File: src/rtl/cv32e40p_cg_ctrl.sv
// Core clock-gate controller: BOOT/RUN/DRAIN/SLEEP/WAKE sequencing
// that produces a registered enable for the downstream clock gate.
module cv32e40p_cg_ctrl #(
  parameter int unsigned IDLE_CYCLES = 4,
  parameter int unsigned WAKE_CYCLES = 2
) (
  input  logic        clk_i,
  input  logic        rst_ni,
  input  logic        fetch_enable_i,
  input  logic        sleep_req_i,
  input  logic        wake_i,
  input  logic        busy_i,
  output logic        clock_en_o,
  output logic        core_sleep_o,
  output logic        wake_ack_o,
  output logic [15:0] sleep_cnt_o
);

  typedef enum logic [2:0] {
    BOOT,
    RUN,
    DRAIN,
    SLEEP,
    WAKE
  } state_t;

  localparam logic [7:0] IDLE_LAST = 8'(IDLE_CYCLES - 1);
  localparam logic [7:0] WAKE_LAST = 8'(WAKE_CYCLES - 1);

  state_t     state_q;
  state_t     state_d;
  logic [7:0] idle_q;
  logic [7:0] idle_d;
  logic [7:0] wake_q;
  logic [7:0] wake_d;
  logic       ack_d;

  always_comb begin
    state_d = state_q;
    idle_d  = idle_q;
    wake_d  = wake_q;
    ack_d   = 1'b0;
    unique case (state_q)
      BOOT: begin
        if (fetch_enable_i) state_d = RUN;
      end
      RUN: begin
        if (sleep_req_i && !wake_i) begin
          state_d = DRAIN;
          idle_d  = 8'd0;
        end
      end
      DRAIN: begin
        // Abort beats everything; busy restarts the idle window
        if (wake_i || !sleep_req_i) begin
          state_d = RUN;
        end else if (busy_i) begin
          idle_d = 8'd0;
        end else if (idle_q == IDLE_LAST) begin
          state_d = SLEEP;
        end else begin
          idle_d = idle_q + 8'd1;
        end
      end
      SLEEP: begin
        if (wake_i) begin
          state_d = WAKE;
          wake_d  = 8'd0;
        end
      end
      WAKE: begin
        if (wake_q == WAKE_LAST) begin
          state_d = RUN;
          ack_d   = 1'b1;
        end else begin
          wake_d = wake_q + 8'd1;
        end
      end
      default: state_d = BOOT;
    endcase
  end

  always_ff @(posedge clk_i or negedge rst_ni) begin
    if (!rst_ni) begin
      state_q      <= BOOT;
      idle_q       <= 8'd0;
      wake_q       <= 8'd0;
      clock_en_o   <= 1'b0;
      core_sleep_o <= 1'b0;
      wake_ack_o   <= 1'b0;
      sleep_cnt_o  <= 16'd0;
    end else begin
      state_q      <= state_d;
      idle_q       <= idle_d;
      wake_q       <= wake_d;
      clock_en_o   <= state_d inside {RUN, DRAIN, WAKE};
      core_sleep_o <= (state_d == SLEEP);
      wake_ack_o   <= ack_d;
      if (core_sleep_o && (sleep_cnt_o != 16'hFFFF))
        sleep_cnt_o <= sleep_cnt_o + 16'd1;
    end
  end

endmodule

File: config.mk
export PLATFORM = asap7
export DESIGN_NAME = cv32e40p_cg_ctrl
export DESIGN_NICKNAME = d
export VERILOG_FILES = /design/src/rtl/cv32e40p_cg_ctrl.sv
export SDC_FILE = /design/constraint.sdc
export NUM_CORES = 1
export LEC_CHECK = 0
export BUFFER_PORTS_ARGS = -buffer_cell BUFx2_ASAP7_75t_R
export CORE_UTILIZATION = 58
export CORNER = BC
export DETAILED_ROUTE_END_ITERATION = 10
export PLACE_DENSITY = 0.78
export SYNTH_ARGS = -nofsm -noshare
export SYNTH_HDL_FRONTEND = slang
export SYNTH_SLANG_ARGS = --single-unit
File: constraint.sdc
# times in ps, capacitances in fF
create_clock -name clk_i -period 240 [get_ports clk_i]
set_input_delay 0 -clock clk_i [delete_from_list [all_inputs] [get_ports clk_i]]
set_output_delay 0 -clock clk_i [all_outputs]
set_load 1 [all_outputs]
==> results of run 1 <==
-- cell usage after synthesis (all sizes together), types with 2 or more instances --
cell type,number,area (um^2)
NOR2,6,0.525
DFFASRHQN,38,14.4
INV,33,1.44
AO21,6,0.525
OR3,16,1.55
AND4,5,0.510
XOR2,6,0.962
XNOR2,11,1.79
OAI21,12,1.40
OA211,3,0.350
OA21,3,0.306
AND2,12,1.05
OR5,2,0.233
OR4,10,1.05
OR2,4,0.350
BUF,2,0.146
NAND2,5,0.437
AND3,6,0.525
-- kinds of logic (layout without fill, tap and decap cells) --
logic type	count (synthesis)	after routing	synth area share (%)
other	1	38	0.154
buffers and inverters	35	77	5.59
AOI/OAI and AO/OA	27	27	10.6
adders and majority gates	1	1	0.461
xor gates and xnor gates	17	17	9.69
and+or+nand+nor	68	68	22.9
DFF	38	38	50.6
-- stage by stage --
stage / instance area (um^2) / utilization, % / hold WS (ps)
after global placement: 33.7 / 71.6 / 26.3
after CTS: 34.8 / 74.0 / 3.63
after detailed placement: 33.7 / 71.6 / 26.2
final: 34.8 / 74.0 / 1.42
after global routing: 34.8 / 74.0 / 3.77
after floorplan: 30.1 / - / -16.9
-- report_power, final --
group / leakage (nW) / internal, mW / switching [mW]
Clock: 0.468 / 0.0516 / 0.0813
Sequential: 3.96 / 0.235 / 0.0491
Combinational: 12.1 / 0.139 / 0.121
Total: 16.6 / 0.426 / 0.252
-- placed cells by master, fill, tap and decap left out, types with 6 or more instances in the layout --
cell                      n
AND3x1_ASAP7_75t_R        6
OR3x1_ASAP7_75t_R        12
AND2x2_ASAP7_75t_R       12
NOR2x1_ASAP7_75t_R        6
OAI21x1_ASAP7_75t_R      12
OR4x1_ASAP7_75t_R         8
INVx1_ASAP7_75t_R        33
AO21x1_ASAP7_75t_R        6
BUFx3_ASAP7_75t_R         6
BUFx2_ASAP7_75t_R        35
DFFASRHQNx1_ASAP7_75t_R  38
XNOR2x2_ASAP7_75t_R       9
TIEHIx1_ASAP7_75t_R      38
XOR2x2_ASAP7_75t_R        6
-- routing by layer --
metal | GRT usage, % | up-vias | share of wire (%)
M6 | 0 | 0 | 0
M5 | 1.69 | 0 | 2.1
M4 | 2.86 | 14 | 10
M3 | 13.6 | 108 | 49
M1 | - | 738 | -
M7 | 0 | - | 0
M2 | 16.1 | 1014 | 38
-- state kept, by name, indices dropped and copies added, names as in the netlist --
register      count
wake_ack_o        1
state_q           3
idle_q            8
sleep_cnt_o      16
wake_q            8
clock_en_o        1
core_sleep_o      1
-- worst max-delay path: cells and delay by family, from the launching register on --
family / cells / cell delay, ps
AO/OA/AOI/OAI: 1 / 34
AND/OR/NAND/NOR: 3 / 107
flip-flops: 1 / 49
XOR/XNOR: 1 / 20
-- how the worst max path moves through the flow --
stage                                end  slack [ps]            start  depth (start not counted)
final                     sleep_cnt_o[2]          17  sleep_cnt_o[10]                          5
after floorplan           sleep_cnt_o[7]          22   sleep_cnt_o[9]                          5
after global routing      sleep_cnt_o[2]          12  sleep_cnt_o[10]                          5
after global placement    sleep_cnt_o[2]          24  sleep_cnt_o[10]                          5
after CTS                 sleep_cnt_o[2]          16  sleep_cnt_o[10]                          5
after detailed placement  sleep_cnt_o[7]          21  sleep_cnt_o[10]                          5
-- cell type report --
type	count	share of cell area, %
clock buffers	6	1.55
clock inverters	2	0.419
inverters	33	4.15
multi-input cells	113	35.7
flip-flops and latches	38	41.4
well taps	50	4.19
tie cells	38	4.78
repair buffers	36	7.80
==> metrics, run 1 <==
final routed wirelength across all metal layers 426 um; max-capacitance violation count 0; result of the run finished clean; f_max 4480 MHz; Hold Fails Final Rpt 0; count of mapped cells out of synthesis 187; post-route fraction of the period consumed by the critical path 93.0%; number of buffers inserted during clock tree synthesis 5; Avg WL per Cell 1.35 um; Non-Filler Instances 316; filler cell count in the final layout 246; level count of the clock H-tree 2; number of synthesized register bits 38; Crit path arrival time 251 ps; area of the multi-input gates 12.4 um^2; vias in the first global route 1685; hold-fix buffers at CTS 6; primary flip-flop cell chosen by synthesis mapping DFFASRHQNx1_ASAP7_75t_R; count of buffers inserted at the top-level ports 24; unrepaired setup endpoints after global routing no; cell at the root of the clock tree BUFx2_ASAP7_75t_R; width of the die 9.00 um; net count of the finished layout 271; maximum net fanout on the critical path 9; worst hold-check path type input port to asynchronous set/reset pin; list of cells traversed by the critical path OR4x1 > OR5x1 > OAI21x1 > OR3x4 > XNOR2x2; source-to-sink clock delay at the later pin of the worst-skew pair 39 ps; Max clock buf depth 2; antenna cells 0; antenna violation net count after detailed routing 0; WP data required 267 ps; Initial DRT Pass Iterations 4; GR Overflow Total 0; final slew viol count 0; Cell Rows 25; max_slew headroom 61.3%; total power 0.677 mW; Setup Viol. Count Final 0; worst reg2reg path startpoint sleep_cnt_o[10]; Peak VDD IR 4450 uV; M2 WL 164 um; # clock sinks 38; setup slack after placement 20.6 ps; Vias per Instance 5.93; combined global-route utilization of all metal layers 6.98%; Starting DRT DRC Count 51; wire length of the first global-routing pass 726 um; minimum setup slack in the final design 16.8 ps; slowest stage cell, crit path DFFASRHQNx1_ASAP7_75t_R; total negative slack 0 ps; nature of the critical path startpoint flop; number of gates resized after cts 0; cell area after technology mapping 28.4 um^2; maximum number of pins on one net before global-route repair 39; synth-to-layout area growth 22.2%; post-synthesis cell type count 29; worst slew pin tran 124 ps; last weighted congestion value of the routability-driven placer 0.553; wire length on M4 43 um; half-perimeter wire length of the detailed placement result 316 um; fraction of layout instances using a drive strength above 1 33.1%; Detail Route M3 WL 209 um; internal reg-to-reg setup slack 17 ps; sequential-to-total area share from yosys stat 50.6%; via count 1874; core region area 47.0 um^2; number of warnings issued by yosys 1; Sequential cell area 14.4 um^2; worst reg2reg endpoint sleep_cnt_o[2]; largest stage delay on the critical path 49 ps; Starting Density 60.5%; shortest period the worst path allows 223 ps; Worst Clk Skew 3.77 ps; R2R depth 5; clock tree from TritonCTS done; clk slew on worst S/H paths 27 ps; die area 81.1 um^2; vertical die dimension 9.00 um; DRC Markers 0; Power Dens Cells 19500 nW/um^2; count of pins on the block boundary 25; synthesized area divided by synthesized cell count 0.152 um^2; setup repair bufs after CTS 0; static leakage power 16.6 nW; endpoint kind of the worst setup timing path flop; Placed Cells incl. Taps 302; kind of critical path flop to flop; fraction of synthesis flops using an asynchronous set or reset pin 100%
Power figures use the tool's default switching activity.
==> run 2: changes to the inputs <==
--- a/config.mk
+++ b/config.mk
@@ -5,11 +5,12 @@
 export SDC_FILE = /design/constraint.sdc
 export NUM_CORES = 1
 export LEC_CHECK = 0
+export ABC_AREA = 1
 export BUFFER_PORTS_ARGS = -buffer_cell BUFx2_ASAP7_75t_R
-export CORE_UTILIZATION = 58
+export CORE_UTILIZATION = 60
 export CORNER = BC
 export DETAILED_ROUTE_END_ITERATION = 10
-export PLACE_DENSITY = 0.78
+export PLACE_DENSITY = 0.79
 export SYNTH_ARGS = -nofsm -noshare
 export SYNTH_HDL_FRONTEND = slang
 export SYNTH_SLANG_ARGS = --single-unit
==> metrics, run 2 <==
WP data required 267 ps (about the same); adder-cell share of the synthesized area 0% (was 0.461%); clk slew on worst S/H paths 29 ps (was 27 ps); Power Dens Cells 15800 nW/um^2 (was 19500 nW/um^2); wire length of the first global-routing pass 860 um (was 726 um); kind of critical path flop to flop (unchanged); final core utilization 74.3% (was 74.0%); max_slew headroom 62.5% (was 61.3%); number of synthesized register bits 38 (unchanged); total negative slack 0 ps (unchanged); vertical die dimension 9.64 um (was 9.00 um); net count of the finished layout 324 (was 271); antenna violation net count after detailed routing 0 (unchanged); DRC Markers 0 (unchanged); cell with the most instances after synthesis DFFASRHQNx1_ASAP7_75t_R (unchanged); vias in the first global route 2004 (was 1685); Top Registers sleep_cnt_o: 16 flops, idle_q: 8 flops, wake_q: 8 flops (unchanged); core region area 55.1 um^2 (was 47.0 um^2); Hold Worst Slack -1.64 ps (was 1.42 ps); Vias per Instance 5.79 (was 5.93); result of the run finished, violations left (was finished clean); simple-gate portion of the synthesized area 24.7% (was 22.9%); violations in the final reports hold timing; worst reg2reg path startpoint sleep_cnt_o[0] (was sleep_cnt_o[10]); maximum net fanout on the critical path 6 (was 9); count of pins on the block boundary 25 (unchanged); cell area after technology mapping 35.0 um^2 (was 28.4 um^2); nature of the critical path startpoint flop (unchanged); sequential-to-total area share from yosys stat 41.2% (was 50.6%); M2 WL 190 um (was 164 um); R2R depth 8 (was 5); Starting Density 63.5% (was 60.5%); most area-hungry cell type in the Yosys netlist DFFASRHQNx1_ASAP7_75t_R (unchanged); M2 global-route usage 16.1% (about the same); grt M4 use 2.22% (was 2.86%); hold-fix buffers at CTS 6 (unchanged); post-synthesis cell type count 28 (was 29); total power 0.648 mW (was 0.677 mW); synth-to-layout area growth 17.0% (was 22.2%); Non-Filler Instances 373 (was 316); synthesized area divided by synthesized cell count 0.143 um^2 (was 0.152 um^2); Worst Clk Skew 3.44 ps (was 3.77 ps); max-capacitance violation count 0 (unchanged); Most Used Layer, Global Route M2 (unchanged); static leakage power 19.6 nW (was 16.6 nW); Setup Viol. Count Final 0 (unchanged); count of buffers inserted at the top-level ports 24 (unchanged); setup repair bufs after CTS 0 (unchanged); highest-count cells in the layout ignoring fill and taps DFFASRHQNx1_ASAP7_75t_R (38), TIEHIx1_ASAP7_75t_R (38), INVx1_ASAP7_75t_R (37) (was DFFASRHQNx1_ASAP7_75t_R (38), TIEHIx1_ASAP7_75t_R (38), BUFx2_ASAP7_75t_R (35)); M3 Usage GRT 14.9% (was 13.6%); Peak VDD IR 4930 uV (was 4450 uV); wire length on M4 35 um (was 43 um); via count 2159 (was 1874); setup slack after placement 35.2 ps (was 20.6 ps); Setup crit end sleep_cnt_o[9] (was sleep_cnt_o[2]); cell at the root of the clock tree BUFx2_ASAP7_75t_R (unchanged); Max clock buf depth 2 (unchanged); final slew viol count 0 (unchanged); final routed wirelength across all metal layers 502 um (was 426 um); number of flip-flops in the largest register 16 (unchanged); level count of the clock H-tree 2 (unchanged); area fraction in compound gates after synthesis 16.3% (was 10.6%); clock tree from TritonCTS done (unchanged); width of the die 9.64 um (was 9.00 um); number of buffers inserted during clock tree synthesis 5 (unchanged); Avg WL per Cell 1.35 um (about the same); endpoint kind of the worst setup timing path flop (unchanged); die area 92.9 um^2 (was 81.1 um^2); unrepaired setup endpoints after global routing no (unchanged); # clock sinks 38 (unchanged); post-route fraction of the period consumed by the critical path 87.4% (was 93.0%); number of gates resized after cts 0 (unchanged); Crit path arrival time 237 ps (was 251 ps); register bank with the most flops sleep_cnt_o (unchanged); worst reg2reg endpoint sleep_cnt_o[9] (was sleep_cnt_o[2]); Initial DRT Pass Iterations 4 (unchanged); Starting DRT DRC Count 18 (was 51); Detail Route M3 WL 263 um (was 209 um); cell area reported after detailed placement 39.9 um^2 (was 33.7 um^2); Hold Fails Final Rpt 3 (was 0); fraction of layout instances using a drive strength above 1 27.6% (was 33.1%); final instance area 40.9 um^2 (was 34.8 um^2); largest family of logic cells by synthesized area simple AND/OR/NAND/NOR gates (unchanged); launching instance or port of the critical path sleep_cnt_o[0] (was sleep_cnt_o[10]); Placed Cells incl. Taps 359 (was 302); filler cell count in the final layout 300 (was 246); count of mapped cells out of synthesis 245 (was 187); share of Yosys cell area claimed by the top area cell type 41.2% (was 50.6%); f_max 4770 MHz (was 4480 MHz); last weighted congestion value of the routability-driven placer 0.533 (was 0.553); worst slew pin tran 120 ps (was 124 ps); xor/xnor cell area share of the yosys netlist 11.0% (was 9.69%); Area contributors post-synth DFFASRHQNx1_ASAP7_75t_R (41%), XOR2x2_ASAP7_75t_R (10%), OAI21x1_ASAP7_75t_R (9.7%), NOR2x1_ASAP7_75t_R (6.5%), NAND2x1_ASAP7_75t_R (6.0%) (was DFFASRHQNx1_ASAP7_75t_R (51%), INVx1_ASAP7_75t_R (5.1%), XNOR2x2_ASAP7_75t_R (5.1%), OAI21x1_ASAP7_75t_R (4.9%), AND2x2_ASAP7_75t_R (3.7%)); shortest period the worst path allows 210 ps (was 223 ps); GR Overflow Total 0 (unchanged); source-to-sink clock delay at the later pin of the worst-skew pair 40 ps (was 39 ps); number of warnings issued by yosys 1 (unchanged); combined global-route utilization of all metal layers 7.24% (was 6.98%); half-perimeter wire length of the detailed placement result 397 um (was 316 um); minimum setup slack in the final design 30.3 ps (was 16.8 ps); antenna cells 0 (unchanged); fraction of synthesis flops using an asynchronous set or reset pin 100% (unchanged); top cell types by occurrence after synthesis DFFASRHQNx1_ASAP7_75t_R (38), INVx1_ASAP7_75t_R (37), OAI21x1_ASAP7_75t_R (29), NOR2x1_ASAP7_75t_R (26), NAND2x1_ASAP7_75t_R (24) (was DFFASRHQNx1_ASAP7_75t_R (38), INVx1_ASAP7_75t_R (33), AND2x2_ASAP7_75t_R (12), OAI21x1_ASAP7_75t_R (12), OR3x1_ASAP7_75t_R (12)); worst hold-check path type input port to asynchronous set/reset pin (unchanged); Cell Rows 27 (was 25); internal reg-to-reg setup slack 30 ps (was 17 ps); maximum number of pins on one net before global-route repair 39 (unchanged); primary flip-flop cell chosen by synthesis mapping DFFASRHQNx1_ASAP7_75t_R (unchanged)
run 2: cell types whose count changed after synthesis, moves of 7 or more:
cell	delta
NAND2x1_ASAP7_75t_R	+19
XOR2x2_ASAP7_75t_R	+16
NOR2x1_ASAP7_75t_R	+20
OAI21x1_ASAP7_75t_R	+17
XNOR2x2_ASAP7_75t_R	-7
AND2x2_ASAP7_75t_R	-8
OR3x1_ASAP7_75t_R	-12
run 2: how the worst min path moves through the flow:
stage / startpoint / to / slack [ps] / depth (start not counted)
floorplan: rst_ni / clock_en_o / -17 / 0
global placement: rst_ni / wake_q[4] / 25 / 1
finish: rst_ni / wake_q[4] / -2 / 3
global route: fetch_enable_i / clock_en_o / 2 / 6
detailed placement: rst_ni / wake_q[3] / 25 / 1
CTS: fetch_enable_i / clock_en_o / 0.4 / 6
run 2: per-layer routing:
layer	vias to the layer above	share of wire, %
M7	-	0
M6	0	0
M5	0	2.2
M4	17	7.0
M3	84	52
M2	1174	38
M1	884	-
run 2: worst max-delay path, stage by stage, from the launching register on:
cell and delay (ps):
DFFASRHQNx1_ASAP7_75t_R 56, NOR2x2_ASAP7_75t_R 17, NAND2x2_ASAP7_75t_R 17, NOR2x2_ASAP7_75t_R 18
NAND2x1_ASAP7_75t_R 16, NOR2x1_ASAP7_75t_R 14, NAND2x2_ASAP7_75t_R 19, OAI21x1_ASAP7_75t_R 10
XOR2x2_ASAP7_75t_R 26
run 2: power by group:
part / internal (mW) / leakage, nW / switching [mW]
clock network: 0.0368 / 0.397 / 0.0881
logic: 0.114 / 15.4 / 0.159
registers: 0.206 / 3.90 / 0.0449
run 2: cell type report:
class | count | area (um^2) | share of cell area, %
Clock buffer | 5 | 0.365 | 0.891
Clock inverter | 3 | 0.248 | 0.606
Inverter | 45 | 2.20 | 5.38
Multi-Input combinational cell | 159 | 18.2 | 44.5
Sequential cell | 38 | 14.4 | 35.2
Tap cell | 54 | 1.57 | 3.85
Tie cell | 38 | 1.66 | 4.06
Timing Repair Buffer | 31 | 2.27 | 5.56
run 2: cells by family after synthesis:
family / after synthesis
AOI/OAI and AO/OA: 49
buffers and inverters: 47
DFF: 38
and+or+nand+nor: 86
other: 1
xor gates and xnor gates: 24
==> run 3: changes to the inputs <==
--- a/config.mk
+++ b/config.mk
@@ -7,10 +7,10 @@
 export LEC_CHECK = 0
 export ABC_AREA = 1
 export BUFFER_PORTS_ARGS = -buffer_cell BUFx2_ASAP7_75t_R
-export CORE_UTILIZATION = 60
+export CORE_UTILIZATION = 40
 export CORNER = BC
 export DETAILED_ROUTE_END_ITERATION = 10
-export PLACE_DENSITY = 0.79
+export PLACE_DENSITY = 0.56
 export SYNTH_ARGS = -nofsm -noshare
 export SYNTH_HDL_FRONTEND = slang
 export SYNTH_SLANG_ARGS = --single-unit
==> metrics, run 3 (synthesis gave the netlist of run 2 again) <==
Worst Clk Skew 3.93 ps (was 3.44 ps); maximum number of pins on one net before global-route repair 39 (unchanged); final slew viol count 0 (unchanged); Avg WL per Cell 1.43 um (was 1.35 um); f_max 4790 MHz (was 4770 MHz); via count 2203 (was 2159); fraction of layout instances using a drive strength above 1 27.6% (unchanged); # clock sinks 38 (unchanged); register bank with the most flops sleep_cnt_o (unchanged); share of total power in combinational logic 41.3% (was 42.1%); max-capacitance violation count 0 (unchanged); source-to-sink clock delay at the later pin of the worst-skew pair 40 ps (about the same); Max clock buf depth 2 (unchanged); core region area 85.3 um^2 (was 55.1 um^2); clock tree from TritonCTS done (unchanged); switching power of the nets 0.291 mW (was 0.292 mW); cell at the root of the clock tree BUFx2_ASAP7_75t_R (unchanged); total power 0.663 mW (was 0.648 mW); area of the multi-input gates 18.2 um^2 (unchanged); Crit path arrival time 237 ps (about the same); final core utilization 48.6% (was 74.3%); number of buffers inserted during clock tree synthesis 5 (unchanged); share of power burned in registers 37.9% (was 38.7%); result of the run finished clean (was finished, violations left); R2R depth 8 (unchanged); Hold Worst Slack 0.358 ps (was -1.64 ps); Top Registers sleep_cnt_o: 16 flops, idle_q: 8 flops, wake_q: 8 flops (unchanged); launching instance or port of the critical path sleep_cnt_o[0] (unchanged); Sequential cell area 14.4 um^2 (unchanged); Power Dens Cells 16000 nW/um^2 (was 15800 nW/um^2); Peak VDD IR 4040 uV (was 4930 uV); antenna cells 0 (unchanged); clk slew on worst S/H paths 29 ps (about the same); vertical die dimension 11.4 um (was 9.64 um); number of gates resized after cts 0 (unchanged); list of cells traversed by the critical path NOR2x2 > NAND2x2 > NOR2x2 > NAND2x1 > NOR2x1 > NAND2x2 > OAI21x1 > XOR2x2 (unchanged); final routed wirelength across all metal layers 553 um (was 502 um); sw frac 43.9% (was 45.0%); last weighted congestion value of the routability-driven placer 0.509 (was 0.533); die area 129 um^2 (was 92.9 um^2); nature of the critical path startpoint flop (unchanged); Cell Rows 34 (was 27); antenna violation net count after detailed routing 0 (unchanged); Starting DRT DRC Count 50 (was 18); worst reg2reg path startpoint sleep_cnt_o[0] (unchanged); width of the die 11.4 um (was 9.64 um); GR Overflow Total 0 (unchanged); setup slack after placement 35.5 ps (was 35.2 ps); internal reg-to-reg setup slack 31 ps (was 30 ps); worst slew pin tran 124 ps (was 120 ps); half-perimeter wire length of the detailed placement result 419 um (was 397 um); combined global-route utilization of all metal layers 5.73% (was 7.24%); Starting Density 41.0% (was 63.5%); count of buffers inserted at the top-level ports 24 (unchanged); Setup crit end sleep_cnt_o[11] (was sleep_cnt_o[9]); post-route fraction of the period consumed by the critical path 86.9% (was 87.4%); maximum net fanout on the critical path 6 (unchanged); static leakage power 19.7 nW (was 19.6 nW); wire length of the first global-routing pass 935 um (was 860 um); DRC Markers 0 (unchanged); Placed Cells incl. Taps 373 (was 359); endpoint kind of the worst setup timing path flop (unchanged); synth-to-layout area growth 18.3% (was 17.0%); worst hold-check path type input port to asynchronous set/reset pin (unchanged); internal power summed over all cells 0.371 mW (was 0.357 mW); Hold Fails Final Rpt 0 (was 3); Initial DRT Pass Iterations 3 (was 4); net count of the finished layout 324 (unchanged); number of flip-flops in the largest register 16 (unchanged); level count of the clock H-tree 2 (unchanged); final instance area 41.4 um^2 (was 40.9 um^2); unrepaired setup endpoints after global routing no (unchanged); relative contribution of the clock network to total power 20.8% (was 19.3%); highest-count cells in the layout ignoring fill and taps DFFASRHQNx1_ASAP7_75t_R (38), TIEHIx1_ASAP7_75t_R (38), INVx1_ASAP7_75t_R (37) (unchanged); minimum setup slack in the final design 31.4 ps (was 30.3 ps); WP data required 268 ps (was 267 ps); worst reg2reg endpoint sleep_cnt_o[11] (was sleep_cnt_o[9]); largest stage delay on the critical path 56 ps (about the same); slowest stage cell, crit path DFFASRHQNx1_ASAP7_75t_R (unchanged); count of pins on the block boundary 25 (unchanged); Setup Viol. Count Final 0 (unchanged); vias in the first global route 2023 (was 2004); max_slew headroom 61.3% (was 62.5%); cell area reported after detailed placement 40.3 um^2 (was 39.9 um^2); shortest period the worst path allows 209 ps (was 210 ps); filler cell count in the final layout 453 (was 300); kind of critical path flop to flop (unchanged); total negative slack 0 ps (unchanged); Vias per Instance 5.69 (was 5.79); Non-Filler Instances 387 (was 373)
-- run 3: power groups by stage --
stage	sequential (mW)	clock (mW)	combinational (mW)
4_1_cts	0.251	0.141	0.278
3_5_place_dp	0.256	0	0.271
5_1_grt	0.255	0.146	0.291
2_1_floorplan	0.253	0	0.225
6_report	0.251	0.138	0.274
3_3_place_gp	0.256	0	0.271
-- run 3: layout make-up --
type                            instances  area share (%)
Multi-Input combinational cell        159            43.9
Tie cell                               38            4.01
Clock inverter                          2           0.352
Tap cell                               68            4.79
Clock buffer                            6            1.30
Timing Repair Buffer                   31            5.49
Sequential cell                        38            34.8
Inverter                               45            5.32
-- run 3: worst min-delay path by stage --
| stage | slack [ps] | end | cells past startpoint |
|---|---|---|---|
| 2_1_floorplan | -17 | clock_en_o | 0 |
| 3_3_place_gp | 27 | sleep_cnt_o[13] | 1 |
| 3_5_place_dp | 28 | sleep_cnt_o[13] | 1 |
| 4_1_cts | 0.4 | clock_en_o | 6 |
| 5_1_grt | 0.8 | clock_en_o | 6 |
| 6_report | 0.4 | sleep_cnt_o[10] | 3 |
-- run 3: what timing repair did --
item | 4_1_cts | 5_1_grt
hold buffers | 6 | 0
setup buffers | 0 | 0
hold endpoints to repair | 44 | 0
-- run 3: per-layer routing --
| layer | track usage (%) | wire [um] | part of all wire, % |
|---|---|---|---|
| M2 | 12.7 | 224 | 41 |
| M3 | 11.7 | 277 | 50 |
| M4 | 1.88 | 37 | 6.7 |
| M5 | 1.72 | 13 | 2.4 |
| M6 | 0 | 0 | 0 |
| M7 | 0 | 0 | 0 |
-- run 3: critical path, delay by kind of cell (launching register included) --
kind	cells	cell delay, ps
AND/OR/NAND/NOR	6	103
flip-flops	1	56
XOR/XNOR	1	26
AO/OA/AOI/OAI	1	10
